`src/rtl/traffic_pkg.sv`:
```
// traffic_pkg: light codes, lane indices and lane count shared by the traffic controller blocks
package traffic_pkg;
  localparam logic [6:0] GREEN_CODE  = 7'b0010000;
  localparam logic [6:0] YELLOW_CODE = 7'b0010001;
  localparam logic [6:0] RED_CODE    = 7'b0101111;
  localparam int LANE_E    = 0;
  localparam int LANE_NL   = 1;
  localparam int LANE_EL   = 2;
  localparam int LANE_W    = 3;
  localparam int NUM_LANES = 4;
endpackage

```
`src/rtl/lane_debouncer.sv`:
```
// lane_debouncer: two-flop synchroniser plus hold-time debounce producing a stable sensor level
module lane_debouncer #(
  parameter int DEB_CYCLES = 4
) (
  input  logic clk,
  input  logic rst_n,
  input  logic raw,
  output logic stable
);
  localparam int CW = $clog2(DEB_CYCLES + 1);
  logic [1:0] sync_q;
  logic [CW-1:0] cnt;
  // accept a new synchronised level only after it has differed from stable for DEB_CYCLES edges
  always_ff @(posedge clk or negedge rst_n)
    if (!rst_n) begin
      sync_q <= '0;
      cnt    <= '0;
      stable <= 1'b0;
    end else begin
      sync_q <= {sync_q[0], raw};
      if (sync_q[1] == stable) cnt <= '0;
      else if (cnt == CW'(DEB_CYCLES - 1)) begin
        stable <= sync_q[1];
        cnt    <= '0;
      end else cnt <= cnt + CW'(1);
    end
endmodule

```
`src/rtl/lane_request_conditioner.sv`:
```
// lane_request_conditioner: debounced, green-cleared lane requests; LANE_STARVE_EN adds wait counters and starve flags
module lane_request_conditioner
  import traffic_pkg::*;
#(
  parameter int DEB_CYCLES   = 4,
  parameter int WAIT_W       = 8,
  parameter int STARVE_LIMIT = 200
) (
  input  logic       Clock,
  input  logic       Reset_n,
  input  logic       raw_E,
  input  logic       raw_NL,
  input  logic       raw_EL,
  input  logic       raw_W,
  input  logic [6:0] ETL,
  input  logic [6:0] NLTL,
  input  logic [6:0] ELTL,
  input  logic [6:0] WTL,
  output logic       E,
  output logic       NL,
  output logic       EL,
  output logic       W,
  output logic [3:0] starve
);
  logic [NUM_LANES-1:0] raw, stable, grant, req;
  assign raw = {raw_W, raw_EL, raw_NL, raw_E};
  assign grant[LANE_E]  = ETL  == GREEN_CODE;
  assign grant[LANE_NL] = NLTL == GREEN_CODE;
  assign grant[LANE_EL] = ELTL == GREEN_CODE;
  assign grant[LANE_W]  = WTL  == GREEN_CODE;
  for (genvar g = 0; g < NUM_LANES; g++) begin : g_deb
    lane_debouncer #(.DEB_CYCLES(DEB_CYCLES)) u_deb (
      .clk   (Clock),
      .rst_n (Reset_n),
      .raw   (raw[g]),
      .stable(stable[g])
    );
  end
  // latch presence until green is seen; a present vehicle keeps the request alive through green
  always_ff @(posedge Clock or negedge Reset_n)
    if (!Reset_n) req <= '0;
    else req <= stable | (req & ~grant);
  assign {W, EL, NL, E} = req;
`ifdef LANE_STARVE_EN
  localparam logic [WAIT_W-1:0] LIMIT = WAIT_W'(STARVE_LIMIT);
  logic [WAIT_W-1:0] wcnt [NUM_LANES];
  // count cycles a latched request goes unserved, saturating, and flag lanes past the limit
  always_ff @(posedge Clock or negedge Reset_n)
    if (!Reset_n) begin
      for (int i = 0; i < NUM_LANES; i++) wcnt[i] <= '0;
      starve <= '0;
    end else
      for (int i = 0; i < NUM_LANES; i++) begin
        wcnt[i]   <= grant[i] ? '0 : (req[i] && wcnt[i] != '1) ? wcnt[i] + WAIT_W'(1) : wcnt[i];
        starve[i] <= wcnt[i] >= LIMIT;
      end
`else
  assign starve = '0;
`endif
endmodule

```
`config.mk`:
```
export PLATFORM = ihp-sg13g2
export DESIGN_NAME = lane_request_conditioner
export DESIGN_NICKNAME = d
export VERILOG_FILES = /design/src/rtl/traffic_pkg.sv /design/src/rtl/lane_debouncer.sv /design/src/rtl/lane_request_conditioner.sv
export SDC_FILE = /design/constraint.sdc
export NUM_CORES = 1
export LEC_CHECK = 0
export ABC_AREA = 1
export BUFFER_PORTS_ARGS = -buffer_cell sg13g2_buf_2
export CAP_MARGIN = 5
export CORE_MARGIN = 17
export CORE_UTILIZATION = 40
export CTS_BUF_LIST = sg13g2_buf_4
export CTS_CLUSTER_DIAMETER = 30
export DETAILED_ROUTE_END_ITERATION = 8
export GPL_TIMING_DRIVEN = 0
export PLACE_DENSITY = 0.65
export SLEW_MARGIN = 20
export SYNTH_ARGS = -nofsm -noshare
export SYNTH_HDL_FRONTEND = slang
export SYNTH_SLANG_ARGS = --single-unit
export TNS_END_PERCENT = 50
```
`constraint.sdc`:
```
create_clock -name Clock -period 0.8 [get_ports Clock]
set_input_delay 0.04 -clock Clock [delete_from_list [all_inputs] [get_ports Clock]]
set_output_delay 0.04 -clock Clock [all_outputs]
set_load 0.005 [all_outputs]
```
==> results.py <==
metrics = {
    "floorplanning": {
        "initial_core_util_pct": 42.1,
        "rows": 19,
        "die_w_um": 109,
        "die_h_um": 109,
        "core_region_area_um2": 5380,
        "dieArea_um2": 11900,
        "tap-cell-count": 0,
        "io_pins": 42,
    },
    "clocking": {
        "root_buffer": "buf_4",
        "insertion_delay_ns": 0.19,
        "cts_buffers": 5,
        "clk_pin_slew_worst_paths_ns": 0.05,
        "htree_levels": 2,
        "cts_tree": "built",
        "cts.sinks": 28,
        "cts_resized": 0,
        "cts_max_path_buffers": 2,
    },
    "sta": {
        "final.setup.tns_ns": 0,
        "worstMarginPinSlew_ns": 0.230,
        "drv_fanout": 0,
        "setup_violations": 0,
        "maxSlewViolCount": 0,
        "holdWs_ns": 0.0889,
        "max_slew_margin_pct": 90.8,
        "max_freq_mhz": 1700,
        "finalCriticalPeriod_ns": 0.588,
        "min_period_over_period_pct": 73.5,
        "skew_ns": 0.00323,
        "hold_viol_final": 0,
        "rsz0062_at_grt": "no",
    },
    "setup_path": {
        "crit_fanout": 3,
        "critical_path_arrival_ns": 0.64,
        "cp-startpoint": "g_deb[2].u_deb.stable$_DFFE_PN0P_",
        "start_kind": "flop",
        "r2r_slack_ns": 0.21,
        "cp.required_ns": 0.85,
        "rr_worst_depth": 2,
        "worst_path_largest_cell_delay_ns": 0.19,
        "reg2reg_from": "g_deb[2].u_deb.stable$_DFFE_PN0P_",
        "cp_slowest_cell": "dfrbpq_1",
        "timing.rr.end": "g_deb[2].u_deb.cnt[1]$_DFF_PN0_",
        "path_class": "reg -> reg",
        "cp-endpoint": "g_deb[2].u_deb.cnt[1]$_DFF_PN0_",
        "end_kind": "flop",
        "path_cells": "xnor2_1 -> nor3_1",
    },
    "placed_design": {
        "gp_routability_congestion": 0.524,
        "hpwl_um": 2860,
        "io_buffers": 37,
    },
    "run_status": {
        "status": "finished, final reports clean",
    },
    "final_layout": {
        "nNetsFinal": 211,
        "antennaDiodeCount": 0,
        "areaGrowthSynthToFinish_pct": 23.5,
        "mostFrequentLayoutCells": "buf_2, nand2_2, dfrbpq_1, inv_2",
        "final_common_cell": "buf_2",
        "utilization_pct": 52.0,
        "drive_gt1_share_pct": 55.4,
    },
    "yosys": {
        "synth_seq_area_share_pct": 60.6,
        "synth_seq_cells": 28,
        "avgSynthCellArea_um2": 18.7,
        "ys.warnings.count": 1,
        "postSynthCellCount": 121,
        "ys_types": 13,
        "netlist_area_um2": 2260,
    },
    "detailed_routing": {
        "routedWlPerCell_um": 19.4,
        "finalWirelength_um": 3390,
        "postRouteAntennaNets": 0,
        "num_vias": 846,
        "drc": 0,
        "firstDrtPassIters": 4,
        "via_per_inst": 4.83,
        "drt_iter0_drc": 16,
    },
    "global_routing": {
        "grt_pass1_wl_um": 5680,
        "overflow": 0,
        "antenna_found_initial": 0,
        "grt_pass1_vias": 925,
        "grtUsageTotal_pct": 4.31,
        "grt_max_degree": 9,
    },
    "power": {
        "power_leakage_nw": 177,
        "ir_drop_mv": 11.5,
        "p_per_area_nw_per_um2": 1190,
    },
    "run": {
        "maxCapViolCount": 0,
    },
    "worst_hold_path": {
        "hold_class": "in -> reg",
    },
}
## how the worst min path moves through the flow
stage,startpoint,endpoint,cells past startpoint
after floorplan,raw_E,g_deb[0].u_deb.sync_q[0]$_DFF_PN0_,0
after global placement,raw_W,g_deb[3].u_deb.sync_q[0]$_DFF_PN0_,1
after detailed placement,raw_W,g_deb[3].u_deb.sync_q[0]$_DFF_PN0_,1
after CTS,WTL[2],req[3]$_DFF_PN0_,5
after global routing,NLTL[3],req[1]$_DFF_PN0_,5
final,ETL[3],req[0]$_DFF_PN0_,5
## routing by layer
metal   vias up  track usage, %  wire length [µm]
Metal1      486               -                 -
Metal2      358            11.1              1920
Metal3        2            6.68              1470
Metal4        0               0                 7
Metal5        -               0                 0
## cell families (layout without fill, tap and decap cells)
| family | Yosys count | in the layout | share of synthesized area (%) |
|---|---|---|---|
| AO/OA/AOI/OAI | 4 | 4 | 1.60 |
| XOR/XNOR | 4 | 4 | 2.56 |
| buffers and inverters | 28 | 79 | 9.13 |
| flip-flops | 28 | 28 | 60.6 |
| other | 1 | 4 | 0.321 |
| AND/OR/NAND/NOR | 56 | 56 | 25.8 |
## critical path: cells and delay by family, from the launching register on
kind	cells	cell delay, ns
simple gates	1	0.11
xor+xnor	1	0.14
flops	1	0.19
## sequential cells by signal (all words and copies together) (netlist names)
| register | count |
|---|---|
| g_deb.u_deb.cnt | 12 |
| g_deb.u_deb.stable | 4 |
| g_deb.u_deb.sync_q | 8 |
| req | 4 |
## synthesized netlist by cell type
cell | count | share of area [%]
tielo | 1 | 0.32
nor3_2 | 4 | 2.9
buf_1 | 4 | 1.3
inv_4 | 5 | 2.4
nor2_1 | 9 | 2.9
nor3_1 | 8 | 3.2
inv_2 | 11 | 3.5
dfrbpq_1 | 28 | 61
a21oi_1 | 4 | 1.6
nand2_2 | 28 | 13
inv_1 | 8 | 1.9
xnor2_1 | 4 | 2.6
nor2_2 | 7 | 3.4
## per-stage QoR
stage	cells	setup WS (ns)	area (µm²)	power [mW]
detailed placement	166	0.175	2660	2.84
CTS	175	0.201	2800	3.36
floorplan	124	0.280	2290	2.67
global route	175	0.159	2800	3.49
finish	175	0.212	2800	3.33
global placement	161	0.201	2620	2.80
## repair_timing
action	CTS	global route
hold buffers	4	0
hold endpoints to repair	4	0
setup buffers	0	0
## cell type report
type                       count  area, µm²
multi-input combinational     64        679
tie                            4       29.0
clock buffer                   5       72.6
sequential                    28       1370
inverter                      24        178
timing repair buffer          46        437
buffer                         4       29.0
fill                         313       2580
## power breakdown
| group | internal, mW | switching, mW | total (mW) |
|---|---|---|---|
| clock | 0.231 | 0.278 | 0.509 |
| combinational | 0.216 | 0.261 | 0.477 |
| sequential | 2.23 | 0.114 | 2.35 |
Power figures use the tool's default switching activity.
